==> src/rtl/dram_byte_pattern_tester_if.sv <==
// Byte-wide FIFO port bundle between the pattern tester and the DDR3 FIFOs.
//   O_wr_fifo_data  : byte to write FIFO Data
//   O_wr_fifo_en    : write FIFO WrEn
//   I_wr_fifo_full  : write FIFO Full
//   O_rd_fifo_en    : read FIFO RdEn
//   I_rd_fifo_data  : read FIFO Q (valid one cycle after RdEn)
//   I_rd_fifo_empty : read FIFO Empty
// master = tester side, slave = FIFO side.
interface dram_byte_pattern_tester_if;
    logic [7:0] O_wr_fifo_data;
    logic       O_wr_fifo_en;
    logic       I_wr_fifo_full;
    logic       O_rd_fifo_en;
    logic [7:0] I_rd_fifo_data;
    logic       I_rd_fifo_empty;

    modport master (
        output O_wr_fifo_data,
        output O_wr_fifo_en,
        output O_rd_fifo_en,
        input  I_wr_fifo_full,
        input  I_rd_fifo_data,
        input  I_rd_fifo_empty
    );

    modport slave (
        input  O_wr_fifo_data,
        input  O_wr_fifo_en,
        input  O_rd_fifo_en,
        output I_wr_fifo_full,
        output I_rd_fifo_data,
        output I_rd_fifo_empty
    );
endinterface

==> src/rtl/dram_byte_pattern_tester.sv <==
// DRAM bring-up traffic source/sink: streams an LFSR byte sequence into the
// write FIFO, pops the returned stream from the read FIFO and compares it
// against a regenerated copy, reporting pass/fail, error count, first-error
// details and timeout/abort status.
// Ports:
//   sys_clk_75MHz, I_rst_n (async active-low)
//   I_calib_complete : DDR calibration done (foreign domain, synchronised here)
//   I_start, I_seed  : start pulse and LFSR seed (0 selects DEFAULT_SEED)
//   fifo             : byte FIFO bundle (write side + read side)
//   O_busy, O_done, O_pass, O_timeout, O_abort : run status
//   O_err_count, O_first_err_idx/exp/got       : compare results
module dram_byte_pattern_tester #(
    parameter int unsigned TOTAL_BYTES    = 4096,
    parameter int unsigned TIMEOUT_CYCLES = 1_000_000,
    parameter logic [15:0] DEFAULT_SEED   = 16'hACE1
) (
    input  logic                               sys_clk_75MHz,
    input  logic                               I_rst_n,
    input  logic                               I_calib_complete,
    input  logic                               I_start,
    input  logic [15:0]                        I_seed,
    dram_byte_pattern_tester_if.master         fifo,
    output logic                               O_busy,
    output logic                               O_done,
    output logic                               O_pass,
    output logic                               O_timeout,
    output logic                               O_abort,
    output logic [15:0]                        O_err_count,
    output logic [15:0]                        O_first_err_idx,
    output logic [7:0]                         O_first_err_exp,
    output logic [7:0]                         O_first_err_got
);

    localparam int unsigned    CNT_W     = 17;
    localparam int unsigned    TO_W      = $clog2(TIMEOUT_CYCLES + 1);
    localparam logic [CNT_W-1:0] TOTAL_CNT = CNT_W'(TOTAL_BYTES);
    localparam logic [TO_W-1:0]  TO_LAST   = TO_W'(TIMEOUT_CYCLES - 1);

    typedef enum logic [1:0] {
        S_IDLE = 2'd0,
        S_RUN  = 2'd1,
        S_DONE = 2'd2
    } state_t;

    state_t             state;
    state_t             state_nxt;
    logic               calib_meta;
    logic               calib_s;
    logic [15:0]        wr_lfsr;
    logic [15:0]        chk_lfsr;
    logic [CNT_W-1:0]   wr_cnt;
    logic [CNT_W-1:0]   rd_cnt;
    logic [CNT_W-1:0]   chk_cnt;
    logic [TO_W-1:0]    to_cnt;
    logic               rd_vld;

    logic               wr_en_c;
    logic               rd_en_c;
    logic               start_c;
    logic               abort_c;
    logic               timeout_c;
    logic               finish_c;
    logic               cmp_c;
    logic               mismatch_c;
    logic [15:0]        seed_c;

    function automatic logic [15:0] lfsr_step(input logic [15:0] l);
        return {l[14:0], l[15] ^ l[13] ^ l[12] ^ l[10]};
    endfunction

    // Two-flop synchroniser for the calibration flag.
    always_ff @(posedge sys_clk_75MHz or negedge I_rst_n) begin
        if (!I_rst_n) begin
            calib_meta <= 1'b0;
            calib_s    <= 1'b0;
        end else begin
            calib_meta <= I_calib_complete;
            calib_s    <= calib_meta;
        end
    end

    // State register.
    always_ff @(posedge sys_clk_75MHz or negedge I_rst_n) begin
        if (!I_rst_n) begin
            state <= S_IDLE;
        end else begin
            state <= state_nxt;
        end
    end

    // Next state, FIFO enables and run-exit decode (exit priority: abort, timeout, finish).
    always_comb begin
        state_nxt = state;
        wr_en_c   = 1'b0;
        rd_en_c   = 1'b0;
        start_c   = 1'b0;
        abort_c   = 1'b0;
        timeout_c = 1'b0;
        finish_c  = 1'b0;
        case (state)
            S_IDLE, S_DONE: begin
                if (I_start && calib_s) begin
                    start_c   = 1'b1;
                    state_nxt = S_RUN;
                end
            end
            S_RUN: begin
                wr_en_c = (wr_cnt < TOTAL_CNT) && !fifo.I_wr_fifo_full;
                rd_en_c = (rd_cnt < TOTAL_CNT) && !fifo.I_rd_fifo_empty;
                if (!calib_s) begin
                    abort_c   = 1'b1;
                    state_nxt = S_DONE;
                end else if (to_cnt == TO_LAST) begin
                    timeout_c = 1'b1;
                    state_nxt = S_DONE;
                end else if (chk_cnt == TOTAL_CNT) begin
                    finish_c  = 1'b1;
                    state_nxt = S_DONE;
                end
            end
            default: state_nxt = S_IDLE;
        endcase
    end

    assign seed_c     = (I_seed != 16'd0) ? I_seed : DEFAULT_SEED;
    // A returning byte in the same cycle as abort/timeout is dropped.
    assign cmp_c      = rd_vld && (state == S_RUN) && !abort_c && !timeout_c;
    assign mismatch_c = cmp_c && (fifo.I_rd_fifo_data != chk_lfsr[7:0]);

    assign fifo.O_wr_fifo_en   = wr_en_c;
    assign fifo.O_rd_fifo_en   = rd_en_c;
    assign fifo.O_wr_fifo_data = wr_lfsr[7:0];

    // Stream generation, compare datapath and result registers.
    always_ff @(posedge sys_clk_75MHz or negedge I_rst_n) begin
        if (!I_rst_n) begin
            wr_lfsr         <= 16'd0;
            chk_lfsr        <= 16'd0;
            wr_cnt          <= '0;
            rd_cnt          <= '0;
            chk_cnt         <= '0;
            to_cnt          <= '0;
            rd_vld          <= 1'b0;
            O_busy          <= 1'b0;
            O_done          <= 1'b0;
            O_pass          <= 1'b0;
            O_timeout       <= 1'b0;
            O_abort         <= 1'b0;
            O_err_count     <= 16'd0;
            O_first_err_idx <= 16'd0;
            O_first_err_exp <= 8'd0;
            O_first_err_got <= 8'd0;
        end else begin
            rd_vld <= rd_en_c;
            O_busy <= (state_nxt == S_RUN);
            if (start_c) begin
                wr_lfsr         <= seed_c;
                chk_lfsr        <= seed_c;
                wr_cnt          <= '0;
                rd_cnt          <= '0;
                chk_cnt         <= '0;
                to_cnt          <= '0;
                O_done          <= 1'b0;
                O_pass          <= 1'b0;
                O_timeout       <= 1'b0;
                O_abort         <= 1'b0;
                O_err_count     <= 16'd0;
                O_first_err_idx <= 16'd0;
                O_first_err_exp <= 8'd0;
                O_first_err_got <= 8'd0;
            end else if (state == S_RUN) begin
                if (wr_en_c) begin
                    wr_cnt  <= wr_cnt + CNT_W'(1);
                    wr_lfsr <= lfsr_step(wr_lfsr);
                end
                if (rd_en_c) begin
                    rd_cnt <= rd_cnt + CNT_W'(1);
                end
                if (cmp_c) begin
                    chk_lfsr <= lfsr_step(chk_lfsr);
                    chk_cnt  <= chk_cnt + CNT_W'(1);
                    to_cnt   <= '0;
                end else begin
                    to_cnt <= to_cnt + TO_W'(1);
                end
                if (mismatch_c) begin
                    if (O_err_count != 16'hFFFF) begin
                        O_err_count <= O_err_count + 16'd1;
                    end
                    // Error count never wraps to zero, so zero marks "no error yet".
                    if (O_err_count == 16'd0) begin
                        O_first_err_idx <= 16'(chk_cnt);
                        O_first_err_exp <= chk_lfsr[7:0];
                        O_first_err_got <= fifo.I_rd_fifo_data;
                    end
                end
                if (abort_c || timeout_c || finish_c) begin
                    O_done    <= 1'b1;
                    O_abort   <= abort_c;
                    O_timeout <= timeout_c;
                    O_pass    <= finish_c && (O_err_count == 16'd0);
                end
            end
        end
    end

endmodule
==> src/flat_wrapper.sv <==
// flat-port wrapper written by rule: the top's interface ports become plain ports
module dram_byte_pattern_tester_flat 
#(
    parameter int unsigned TOTAL_BYTES    = 4096,
    parameter int unsigned TIMEOUT_CYCLES = 1_000_000,
    parameter logic [15:0] DEFAULT_SEED   = 16'hACE1
)
  (sys_clk_75MHz, I_rst_n, I_calib_complete, I_start, I_seed, O_busy, O_done, O_pass, O_timeout, O_abort, O_err_count, O_first_err_idx, O_first_err_exp, O_first_err_got, fifo_O_wr_fifo_data, fifo_O_wr_fifo_en, fifo_O_rd_fifo_en, fifo_I_wr_fifo_full, fifo_I_rd_fifo_data, fifo_I_rd_fifo_empty);
  dram_byte_pattern_tester_if fifo_i ();
  input  logic sys_clk_75MHz;
  input  logic I_rst_n;
  input  logic I_calib_complete;
  input  logic I_start;
  input  logic [15:0] I_seed;
  output logic O_busy;
  output logic O_done;
  output logic O_pass;
  output logic O_timeout;
  output logic O_abort;
  output logic [15:0] O_err_count;
  output logic [15:0] O_first_err_idx;
  output logic [7:0] O_first_err_exp;
  output logic [7:0] O_first_err_got;
  output wire logic [$bits(fifo_i.O_wr_fifo_data)-1:0] fifo_O_wr_fifo_data;
  output wire logic [$bits(fifo_i.O_wr_fifo_en)-1:0] fifo_O_wr_fifo_en;
  output wire logic [$bits(fifo_i.O_rd_fifo_en)-1:0] fifo_O_rd_fifo_en;
  input wire logic [$bits(fifo_i.I_wr_fifo_full)-1:0] fifo_I_wr_fifo_full;
  input wire logic [$bits(fifo_i.I_rd_fifo_data)-1:0] fifo_I_rd_fifo_data;
  input wire logic [$bits(fifo_i.I_rd_fifo_empty)-1:0] fifo_I_rd_fifo_empty;
  assign fifo_O_wr_fifo_data = fifo_i.O_wr_fifo_data;
  assign fifo_O_wr_fifo_en = fifo_i.O_wr_fifo_en;
  assign fifo_O_rd_fifo_en = fifo_i.O_rd_fifo_en;
  assign fifo_i.I_wr_fifo_full = fifo_I_wr_fifo_full;
  assign fifo_i.I_rd_fifo_data = fifo_I_rd_fifo_data;
  assign fifo_i.I_rd_fifo_empty = fifo_I_rd_fifo_empty;
  dram_byte_pattern_tester #(.TOTAL_BYTES(TOTAL_BYTES), .TIMEOUT_CYCLES(TIMEOUT_CYCLES), .DEFAULT_SEED(DEFAULT_SEED)) u_core (.sys_clk_75MHz(sys_clk_75MHz), .I_rst_n(I_rst_n), .I_calib_complete(I_calib_complete), .I_start(I_start), .I_seed(I_seed), .fifo(fifo_i), .O_busy(O_busy), .O_done(O_done), .O_pass(O_pass), .O_timeout(O_timeout), .O_abort(O_abort), .O_err_count(O_err_count), .O_first_err_idx(O_first_err_idx), .O_first_err_exp(O_first_err_exp), .O_first_err_got(O_first_err_got));
endmodule
==> config.mk <==
export PLATFORM = ihp-sg13g2
export DESIGN_NAME = dram_byte_pattern_tester_flat
export DESIGN_NICKNAME = d
export VERILOG_FILES = /design/src/rtl/dram_byte_pattern_tester_if.sv /design/src/rtl/dram_byte_pattern_tester.sv /design/src/flat_wrapper.sv
export SDC_FILE = /design/constraint.sdc
export NUM_CORES = 1
export LEC_CHECK = 0
export BUFFER_PORTS_ARGS = -buffer_cell sg13g2_buf_2
export CAP_MARGIN = 20
export CORE_MARGIN = 20
export CORE_UTILIZATION = 53
export DETAILED_ROUTE_END_ITERATION = 6
export PLACE_DENSITY = 0.79
export SLEW_MARGIN = 30
export SYNTH_ARGS = -nofsm -noshare
export SYNTH_HDL_FRONTEND = slang
export SYNTH_SLANG_ARGS = --single-unit
==> constraint.sdc <==
create_clock -name sys_clk_75MHz -period 1.5 [get_ports sys_clk_75MHz]
set_input_delay 0.075 -clock sys_clk_75MHz [delete_from_list [all_inputs] [get_ports sys_clk_75MHz]]
set_output_delay 0.075 -clock sys_clk_75MHz [all_outputs]
set_load 0.03 [all_outputs]
==> ihp-sg13g2_excerpts/config.mk <==
# Excerpt of ihp-sg13g2/config.mk
# The design's config.mk overrides what is set with ?=.
export DONT_USE_CELLS += \
sg13g2_lgcp_1 \
sg13g2_sighold \
sg13g2_slgcp_1 \
sg13g2_dfrbp_2
export MIN_ROUTING_LAYER    ?= Metal2
export MAX_ROUTING_LAYER    ?= Metal5
==> ihp-sg13g2_excerpts/tech.lef <==
# Excerpt of ihp-sg13g2/lef/sg13g2_tech.lef
LAYER Metal2
  TYPE ROUTING ;
  DIRECTION VERTICAL ;
  PITCH 0.48 ;
  WIDTH 0.20 ;
END Metal2
LAYER Metal3
  TYPE ROUTING ;
  DIRECTION HORIZONTAL ;
  PITCH 0.42 ;
  WIDTH 0.20 ;
END Metal3
LAYER Metal4
  TYPE ROUTING ;
  DIRECTION VERTICAL ;
  PITCH 0.48 ;
  WIDTH 0.20 ;
END Metal4
LAYER Metal5
  TYPE ROUTING ;
  DIRECTION HORIZONTAL ;
  PITCH 0.42 ;
  WIDTH 0.20 ;
END Metal5
# Excerpt of ihp-sg13g2/lef/sg13g2_stdcell.lef
SITE CoreSite
  CLASS CORE ;
  SIZE 0.48 BY 3.78 ;
END CoreSite
==> ihp-sg13g2_excerpts/setRC.tcl <==
# Excerpt of ihp-sg13g2/setRC.tcl
# Resistance in kohm and capacitance in pF, per um of wire. Final timing uses extracted values instead.
set_layer_rc -layer Metal2 -resistance 2.53519E-03 -capacitance 1.69121E-04
set_layer_rc -layer Metal3 -resistance 1.54329E-03 -capacitance 1.82832E-04
set_layer_rc -layer Metal4 -resistance 6.31424E-04 -capacitance 1.66454E-04
set_layer_rc -layer Metal5 -resistance 6.84051E-04 -capacitance 8.57431E-05
set_wire_rc -signal -resistance 2.07259E-03 -capacitance 1.73072E-04
set_wire_rc -clock -resistance 2.48603E-03 -capacitance 1.44812E-04
==> ihp-sg13g2_excerpts/cells.lib <==
/* Parts of the Liberty data used for synthesis and timing (excerpt, values as in the source). It
   holds, for a selection of cell families, the type with the most total area after synthesis of run
   1. It also covers part of the worst setup path after layout of run 1. Some of that path's arcs
   have their delay table, with only the index points near the path's slews and loads. Other cells,
   attributes and tables are omitted. */
/* ihp-sg13g2/lib/sg13g2_stdcell_typ_1p20V_25C.lib */
library (sg13g2_stdcell_typ_1p20V_25C) {
  delay_model : table_lookup;
  capacitive_load_unit (1,pf);
  leakage_power_unit : "1pW";
  time_unit : "1ns";
  voltage_unit : "1V";
  nom_temperature : 25;
  nom_voltage : 1.2;
  operating_conditions (sg13g2_stdcell_typ_1p20V_25C) {
    process : 1;
    temperature : 25;
    voltage : 1.2;
  }
  lu_table_template (TIMING_DELAY_7x7ds1) {
    variable_1 : input_net_transition;
    variable_2 : total_output_net_capacitance;
  }
  cell (sg13g2_buf_1) {
    area : 7.2576;
    pin (X) {
      direction : "output";
      function : "A";
      max_capacitance : 0.3;
      timing () {
        related_pin : "A";
        timing_sense : positive_unate;
        timing_type : combinational;
        cell_rise (TIMING_DELAY_7x7ds1) {
          index_1 ("0.0186, 0.0966, 0.174, 0.3294");
          index_2 ("0.001, 0.0234, 0.039, 0.0648");
          values ( \
            "0.0497009, 0.115315, 0.158891, 0.230819", \
            "0.0829743, 0.149228, 0.192875, 0.26469", \
            "0.103788, 0.170779, 0.214343, 0.286279", \
            "0.132908, 0.202704, 0.246186, 0.317797" \
          );
        }
      }
    }
    pin (A) {
      direction : "input";
      capacitance : 0.00226339;
    }
  }
  cell (sg13g2_dfrbpq_1) {
    area : 48.9888;
    cell_leakage_power : 510.516;
    pin (Q) {
      direction : "output";
      function : "IQ";
      max_capacitance : 0.3;
      timing () {
        related_pin : "CLK";
        timing_sense : non_unate;
        timing_type : rising_edge;
        cell_rise (TIMING_DELAY_7x7ds1) {
          index_1 ("0.0186, 0.0966");
          index_2 ("0.001, 0.0234");
          values ( \
            "0.156312, 0.221556", \
            "0.193883, 0.259702" \
          );
        }
      }
    }
    pin (CLK) {
      direction : "input";
      capacitance : 0.00276968;
    }
    pin (D) {
      direction : "input";
      capacitance : 0.00141962;
    }
    pin (RESET_B) {
      direction : "input";
      capacitance : 0.00508666;
    }
    ff (IQ,IQN) {
      clear : "RESET_B'";
      clocked_on : "CLK";
      next_state : "D";
    }
  }
  cell (sg13g2_nand2_1) {
    area : 7.2576;
    cell_leakage_power : 81.2456;
    pin (Y) {
      direction : "output";
      function : "!(A*B)";
      max_capacitance : 0.3;
    }
    pin (A) {
      direction : "input";
      capacitance : 0.00288593;
    }
    pin (B) {
      direction : "input";
      capacitance : 0.00297812;
    }
  }
  cell (sg13g2_nand3b_1) {
    area : 12.7008;
    pin (Y) {
      direction : "output";
      function : "!(!A_N*B*C)";
      max_capacitance : 0.3;
      timing () {
        related_pin : "A_N";
        timing_sense : positive_unate;
        timing_type : combinational;
        cell_rise (TIMING_DELAY_7x7ds1) {
          index_1 ("0.0186, 0.0966");
          index_2 ("0.001, 0.0234");
          values ( \
            "0.0549079, 0.1195", \
            "0.088347, 0.153572" \
          );
        }
      }
    }
    pin (A_N) {
      direction : "input";
      capacitance : 0.00222256;
    }
    pin (B) {
      direction : "input";
      capacitance : 0.00297309;
    }
    pin (C) {
      direction : "input";
      capacitance : 0.00298984;
    }
  }
  cell (sg13g2_nor2_1) {
    area : 7.2576;
    cell_leakage_power : 82.9235;
    pin (Y) {
      direction : "output";
      function : "!(A+B)";
      max_capacitance : 0.3;
    }
    pin (A) {
      direction : "input";
      capacitance : 0.00304068;
    }
    pin (B) {
      direction : "input";
      capacitance : 0.00291906;
    }
  }
  cell (sg13g2_o21ai_1) {
    area : 9.072;
    cell_leakage_power : 126.64;
    pin (Y) {
      direction : "output";
      function : "!((A1+A2)*B1)";
      max_capacitance : 0.3;
      timing () {
        related_pin : "A2";
        timing_sense : negative_unate;
        timing_type : combinational;
        cell_rise (TIMING_DELAY_7x7ds1) {
          index_1 ("0.0186, 0.0966, 0.174");
          index_2 ("0.001, 0.0234");
          values ( \
            "0.0584838, 0.216364", \
            "0.0878974, 0.251992", \
            "0.108542, 0.286795" \
          );
        }
      }
    }
    pin (A1) {
      direction : "input";
      capacitance : 0.00337155;
    }
    pin (A2) {
      direction : "input";
      capacitance : 0.0033406;
    }
    pin (B1) {
      direction : "input";
      capacitance : 0.00320963;
    }
  }
}
; ---- Yosys cells after proc, flatten, opt, wreduce, memory -nomap -nowiden
; Index checks and enable logic that the tools add are counted.
[totals]
regBits = 161
latchBits = 0
mem_bits_rw = 0
mem_bits_ro = 0
out_inout_bits = 63
elab_cells = 136
mem_count = 0
[op_classes]
add_sub_neg = 5
mul = 0
div_mod_pow = 0
order_cmp = 2
eq_ne = 7
shift = 0
mux = 65
n_bitwise = 6
reduce_logical = 32
[op_table]
columns = operator, count
row1 = 16-bit 2-to-1 mux, 15
row2 = 17-bit 2-to-1 mux, 9
row3 = 8-bit 2-to-1 mux, 8
row4 = 20-bit 2-to-1 mux, 3
row5 = 17-bit by 1-bit adder with 17-bit output (second input constant), 3
row6 = 17-bit by 13-bit < comparator with 1-bit output (second input constant), 2
row7 = 1-bit 2-to-1 mux, 25
row8 = 20-bit by 1-bit adder with 20-bit output (second input constant), 1
row9 = 20-bit equality test (second input constant), 1
row10 = 17-bit by 13-bit equality test with 1-bit output (second input constant), 1
row11 = 16-bit by 1-bit adder with 16-bit output (second input constant), 1
row12 = 16-bit logical NOT, 1
row13 = 16-bit != test (second input constant), 1
row14 = 16-bit nonzero test, 1
row15 = 2-bit nonzero test, 8
row16 = 1-bit logical AND, 8
row17 = 2-bit 2-to-1 mux, 4
row18 = 8-bit != test, 1
row19 = 2-bit AND reduction, 4
row20 = 3-bit AND reduction, 2
row21 = 1-bit XOR, 6
row22 = 2-bit by 1-bit equality test with 1-bit output (second input constant), 2
row23 = 1-bit logical NOT, 4
row24 = 2-bit one-hot mux with 2 select lines, 1
row25 = 4 further kinds, 5

; ---- Depth between registers and ports, before layout
; Gate-level depths: netlist of run 1.
[logic_depth]
ltp_word = 10
depth_mapped = 10
mapped_depth_nobuf = 6

; ---- Worst setup path before layout of run 1
; Ideal clock, no wire load.
[synth_timing]
path_type = register to register
start = reg u_core.O_busy (netlist name)
end = reg u_core.O_err_count[11]
arrival_time_ns = 1.314
required_ns = 1.374
slack_ns = 0.060
path_stages_with_launch = 10
path_cell_list = dfrbpq_1 -> nor2b_2 -> buf_8 -> nand3_1 -> buf_4 -> a21oi_2 -> nand4_1 -> buf_4 -> or3_1 -> a21oi_1
[synth_lines]
columns = item, line
row1 = to (signal assigned), dram_byte_pattern_tester.sv:188  ; O_err_count <= O_err_count + 16'd1;
row2 = to (decl), dram_byte_pattern_tester.sv:28  ; output logic [15:0] O_err_count,

; ---- The excerpt's cells in the synthesized netlist of run 1
[synth_cell_usage]
columns = cell_type, count, total_area_um2
row1 = dfrbpq_1, 160, 7838.2
row2 = nand2_1, 120, 870.9
row3 = o21ai_1, 66, 598.8
row4 = nor2_1, 81, 587.9
row5 = buf_1, 33, 239.5
row6 = nand3b_1, 4, 50.8
row7 = types not in the excerpt (29), 360, 4083.7
row8 = all cells, 824, 14269.8

; ---- Slew, load and delay along the final worst setup path of run 1
; With extracted wires. A load is pins plus wire; the timer also models wire resistance, so a delay can differ from the table's value at that load.
[layout_launch]
path_type = register to register
launch_clk_at_ns = 0.3640
[layout_path_arcs]
columns = cell_type, pins, edges, input_wire_delay_ns, in_slew_ns, fanout, load_cap_pF, arc_delay_ns
row1 = dfrbpq_1, CLK->Q, rise->rise, 0.0000, 0.0246, 2, 0.0063, 0.1745
row2 = buf_1, A->X, rise->rise, 0.0000, 0.0360, 5, 0.0199, 0.1125
row3 = nand3b_1, A_N->Y, rise->rise, 0.0002, 0.0886, 2, 0.0079, 0.1051
row4 = buf_1, A->X, rise->rise, 0.0001, 0.0585, 8, 0.0462, 0.1960
row5 = buf_1, A->X, rise->rise, 0.0007, 0.1930, 8, 0.0455, 0.2358
row6 = buf_1, A->X, rise->rise, 0.0010, 0.1906, 8, 0.0406, 0.2221
row7 = nand2_1, B->Y, rise->fall, 0.0002, 0.1710, 1, 0.0103, 0.1237
row8 = o21ai_1, A2->Y, fall->rise, 0.0002, 0.0845, 1, 0.0082, 0.1355
[layout_capture]
arrival_time_ns = 1.6718
required_ns = 1.7284
slack_ns = 0.0566

==> results of run 1 <==
==> state kept, by name, indices dropped and copies added, names as in the netlist <==
name,count
u_core.state,1
u_core.calib_meta,1
u_core.O_err_count,16
u_core.calib_s,1
u_core.wr_cnt,17
u_core.O_timeout,1
u_core.O_abort,1
u_core.O_busy,1
u_core.O_first_err_got,8
u_core.wr_lfsr,16
u_core.chk_lfsr,16
u_core.rd_cnt,17
u_core.to_cnt,20
u_core.O_first_err_exp,8
u_core.O_done,1
u_core.O_first_err_idx,16
u_core.rd_vld,1
u_core.chk_cnt,17
u_core.O_pass,1
==> worst max-delay path: stages (launching register included) <==
cell and delay, ns:
dfrbpq_1 0.17, buf_1 0.11, nand3b_1 0.11, buf_1 0.20, buf_1 0.24, buf_1 0.22, nand2_1 0.12, o21ai_1 0.14
==> cell type report <==
cell class | count | area, um2 | area share
Sequential cell | 160 | 7840 | 0.443
Multi-Input combinational cell | 578 | 5800 | 0.328
Timing Repair Buffer | 259 | 2410 | 0.136
Inverter | 24 | 132 | 0.00748
Clock buffer | 49 | 1500 | 0.0850
==> synth_stat cells, drive strengths merged <==
cell type / instances / area [um2]
a21o: 13 / 165
a21oi: 26 / 252
a221oi: 5 / 72.6
a22oi: 13 / 141
and2: 25 / 227
and3: 9 / 114
and4: 6 / 87.1
buf: 62 / 564
dfrbpq: 160 / 7840
inv: 24 / 132
mux2: 13 / 236
nand2: 120 / 871
nand2b: 8 / 72.6
nand3: 35 / 318
nand3b: 4 / 50.8
nand4: 29 / 316
nor2: 82 / 599
nor2b: 4 / 39.9
nor3: 18 / 171
nor4: 24 / 305
o21ai: 66 / 599
or2: 4 / 36.3
or3: 6 / 76.2
or4: 4 / 58.1
xnor2: 29 / 421
xor2: 35 / 508
==> worst min-delay path by stage <==
stage / to / slack [ns] / from / cells past startpoint
after floorplan: u_core.calib_meta / 0.11 / I_calib_complete / 0
final: u_core.to_cnt[9] / 0.12 / I_rst_n / 2
after detailed placement: u_core.calib_meta / 0.17 / I_calib_complete / 1
after global routing: u_core.O_first_err_got[1] / 0.11 / I_rst_n / 2
after CTS: u_core.wr_lfsr[9] / 0.11 / fifo_I_wr_fifo_full / 6
after global placement: u_core.calib_meta / 0.17 / I_calib_complete / 1
==> what timing repair did <==
item | CTS | global route
setup buffers | 1 | 17
hold buffers | 27 | 0
gates resized for setup | 0 | 21
pin swaps | 1 | 20
endpoints found under the setup margin | 1 | 77
hold endpoints to repair | 42 | 0
==> layer usage <==
metal / wire [um] / share of wire / GRT usage
Metal2: 15700 / 0.54 / 0.245
Metal5: 19 / 0.00065 / 0
Metal3: 12300 / 0.42 / 0.137
Metal4: 1140 / 0.039 / 0.00244
==> cell families after synthesis <==
kind of cell,count (synthesis),synth area share
DFF,160,0.549
AOI/OAI and AO/OA,123,0.0862
and+or+nand+nor,378,0.234
xor gates and xnor gates,64,0.0651
buffers and inverters,86,0.0488
muxes,13,0.0165
==> power groups by stage <==
stage | Sequential (mW) | Combinational [mW] | Clock [mW]
final | 6.56 | 1.19 | 4.56
after CTS | 6.56 | 1.15 | 4.57
after global routing | 6.60 | 1.29 | 4.77
after detailed placement | 6.60 | 1.09 | 0
after global placement | 6.59 | 1.07 | 0
after floorplan | 6.58 | 0.700 | 0
==> run summary, run 1 <==
status -> finished, violations left
failing checks -> max-fanout violations
htree depth -> 5
LEAKAGE -> 657 nW
starting DRC count in detailed routing -> 348
CTS tree -> built
most frequent cells in the layout -> dfrbpq_1 (157), nand2_1 (119), buf_1 (113)
R2R Setup Slk -> 0.06 ns
Top Ports -> 93
setup_tns -> 0 ns
DP Worst Slack -> 0.0219 ns
CTS Buffer Depth -> 3
Clock Root Buffer -> buf_8
Synthesized Nets -> 854
number of tapcells -> 0
drt wl/cell -> 27.3 um
CP Capture Point -> u_core.O_first_err_idx[1]
HP Class -> input port to asynchronous set/reset pin
synthesized area -> 0.0143 mm2
Pwr Density -> 696 mW/mm2
initial antenna violation count -> 0
cells after synthesis -> 824
Netlist cell types -> 35
placer's final routability congestion estimate -> 0.534
first-pass GRT wire length -> 45,600 um
ANT cells -> 0
fin. max-slew vios -> 0
vias in the first global route -> 6,709
Comb power frac -> 0.096
worst skew pair latency -> 0.37 ns
Finished Layout Cells -> 1,070
final WL -> 29,200 um
Final Critical Period -> 1.44 ns
drc violations -> 0
clock-pin slew on the worst setup and hold paths -> 0.02 ns
clk_skew -> 0.00888 ns
Worst Tran Pin Value -> 0.346 ns
clock power share -> 0.371
total CTS buffers -> 49
Site Rows -> 42
fin util -> 0.681
I/O Buffers -> 92
element type at the critical path start -> flip-flop
Max Cap Viol -> 0
fillers -> 1,152
share of cells above drive strength 1 -> 0.181
DP HPWL -> 20,100 um
Num Clock Sinks -> 160
Hold Slack -> 0.119 ns
reg2reg path depth -> 7
area of the core -> 0.0260 mm2
Rel. slew slack -> 0.862
All-Layer GR Usage -> 0.0931
setup ws final -> 0.0566 ns
dpl cells -> 976
Starting Density -> 0.549
R2R Path End -> u_core.O_first_err_idx[1]
Worst setup EP type -> flip-flop
Routed Antenna Nets -> 0
average size of a mapped cell -> 17.3 um2
net load switching power -> 2.32 mW
final instance area -> 0.0177 mm2
Final period util -> 0.962
CP startpoint -> u_core.O_busy
WS Path Type -> flip-flop to flip-flop
vias per cell -> 6.35
Tot Pwr -> 12.3 mW
Pint -> 10.0 mW
Seq cells post-synth -> 160
max-fanout violation count -> 1
maximum number of pins on one net before global-route repair -> 17
RR Startpoint -> u_core.O_busy
VDD IR-drop max -> 0.0106 V
Die Ht -> 204 um
Die Area -> 0.0417 mm2
Final Hold Viols -> 0
Yosys Warn Count -> 1
Worst Path Max Fanout -> 8
final setup vio count -> 0
most common cell after layout, fill and taps aside -> dfrbpq_1
First-pass DRT Iterations -> 5
fin nets -> 1,102
WP data required -> 1.73 ns
synth-to-layout area growth -> 24.0%
register area share after synthesis -> 0.549
GR Overflow Total -> 0
placed cell areas -> 0.0155 mm2
sequential power share -> 0.533
f_max -> 693 MHz
Die Wd -> 204 um
Sw Share -> 0.188
crit path DAT -> 1.67 ns
vias -> 6,792
(Power assumes the default switching activity.)
==> run 2, diff against run 1 <==
- CORE_UTILIZATION: 53 -> 55
- CTS_CLUSTER_SIZE: unset -> 6
- PLACE_DENSITY: 0.79 -> 0.78
- clock period: 1.5 -> 1.4 ns (I/O delays scaled with it)
==> run summary, run 2 (synthesis results as in run 1) <==
First-pass DRT Iterations -> 5
final instance area -> 0.0183 mm2
All-Layer GR Usage -> 0.0974
most frequent cells in the layout -> dfrbpq_1 (151), buf_1 (128), nand2_1 (117)
share of cells above drive strength 1 -> 0.206
ANT cells -> 0
DP HPWL -> 20,500 um
vias -> 6,922
Metal3 Use GR -> 0.146
Die Area -> 0.0404 mm2
DP Worst Slack -> 0.0109 ns
HP Class -> input port to flip-flop
Multi-input gate area -> 0.00587 mm2
placed cell areas -> 0.0158 mm2
drc violations -> 0
Die Ht -> 201 um
Reg area -> 0.00785 mm2
starting DRC count in detailed routing -> 439
Final Hold Viols -> 0
Final Critical Period -> 1.39 ns
Num Clock Sinks -> 160
Routed Antenna Nets -> 0
vias in the first global route -> 6,848
Buffers & Inverters on Critical Path -> 1
crit path DAT -> 1.63 ns
VDD IR-drop max -> 0.00894 V
Final period util -> 0.990
htree depth -> 5
vias per cell -> 6.27
placer's final routability congestion estimate -> 0.465
clk_skew -> 0.0286 ns
Largest register FFs -> 20
busiest grt layer -> Metal2
Top Ports -> 93
WP data required -> 1.64 ns
Slowest cell on crit path -> nand4_1
first-pass GRT wire length -> 45,500 um
Pwr Density -> 729 mW/mm2
Starting Density -> 0.573
initial antenna violation count -> 0
number of tapcells -> 0
failing checks -> max-fanout violations
Hold Slack -> 0.182 ns
fin nets -> 1,135
LEAKAGE -> 570 nW
CP dominant cell by count -> nand4_1
Tot Pwr -> 13.3 mW
f_max -> 722 MHz
synth-to-layout area growth -> 28.1%
fin util -> 0.734
final WL -> 29,700 um
CTS Buffer Depth -> 3
Die Wd -> 201 um
CP top delay family -> simple AND/OR/NAND/NOR gates
status -> finished, violations left
final setup vio count -> 0
setup ws final -> 0.0144 ns
Rel. slew slack -> 0.836
max-fanout violation count -> 1
CTS tree -> built
GR Overflow Total -> 0
critical-path cell list -> nand4_1 -> or2_1 -> or4_1 -> buf_4 -> a21oi_2 -> nand4_1 -> nand3_1
critical path's largest stage delay -> 0.20 ns
Worst Tran Pin Value -> 0.411 ns
fin. max-slew vios -> 0
area of the core -> 0.0249 mm2
Metal4 GRT Util -> 0.000774
element type at the critical path start -> flip-flop
maximum number of pins on one net before global-route repair -> 17
Max Cap Viol -> 0
most common cell after layout, fill and taps aside -> dfrbpq_1
Worst Path Max Fanout -> 7
clock-pin slew on the worst setup and hold paths -> 0.03 ns
WS Path Type -> flip-flop to flip-flop
total CTS buffers -> 49
Worst setup EP type -> flip-flop
Metal2 GRT Util -> 0.255
worst skew pair latency -> 0.39 ns
fillers -> 1,011
Reg with most FFs -> u_core.to_cnt
Site Rows -> 41
RSZ-0062 raised after global routing -> yes
I/O Buffers -> 92
drt wl/cell -> 26.9 um
Clock Root Buffer -> buf_8
[run 2: changes by cell type in the layout (fill, tap and decap cells not counted), moves of 6 or more]
cell / delta
buf_1: +15
dfrbpq_1: -6
buf_4: +10
buf_8: +6
dfrbpq_2: +6
[run 2: routing by layer]
layer	up-vias	part of all wire	routed length [um]
Metal5	-	0.0016	48
Metal4	4	0.040	1200
Metal3	207	0.41	12300
Metal2	3204	0.54	16100
Metal1	3507	-	-
[run 2: timing repair]
action                                 in CTS  in global routing
resized for setup                          11                 43
setup endpoints to repair                   2                 68
endpoints found under the hold margin      44                  0
pin swaps                                   4                 41
hold buffers                               28                  0
setup buffers                               3                 20
[run 2: power breakdown]
group,internal (mW),switching (mW)
logic,0.604,0.803
clock network,3.39,1.50
registers,6.79,0.229
total,10.8,2.53
[run 2: final cells by class]
type / instances / area share
clock buffer: 50 / 0.0826
inverter: 24 / 0.00784
multi-input combinational: 578 / 0.321
sequential: 160 / 0.430
timing repair buffer: 292 / 0.159
[run 2: metrics by stage]
step / TNS (ns) / std cells
after floorplan: 0 / 824
after global placement: -0.0157 / 1005
after detailed placement: 0 / 1005
after CTS: 0 / 1086
after global routing: -1.16 / 1104
final: 0 / 1104
[run 2: worst reg2reg max path, stage delays in order, from the launching register on]
cell and delay, ns:
dfrbpq_1 0.18, nand4_1 0.14, or2_1 0.18, or4_1 0.20, buf_4 0.10, a21oi_2 0.18
nand4_1 0.20, nand3_1 0.07
[run 2: worst paths after layout]
path                                         from                      to  slack, ns  cells after the start
worst max-delay path             u_core.to_cnt[4]       u_core.to_cnt[17]       0.01                      7
worst min-delay path             I_calib_complete       u_core.calib_meta       0.18                      2
worst max register to register   u_core.to_cnt[4]       u_core.to_cnt[17]       0.01                      7
worst min register to register  u_core.calib_meta          u_core.calib_s       0.19                      0
max in group asynchronous                 I_rst_n       u_core.wr_lfsr[3]       0.55                      4
min in group asynchronous                 I_rst_n  u_core.O_err_count[10]       0.35                      2
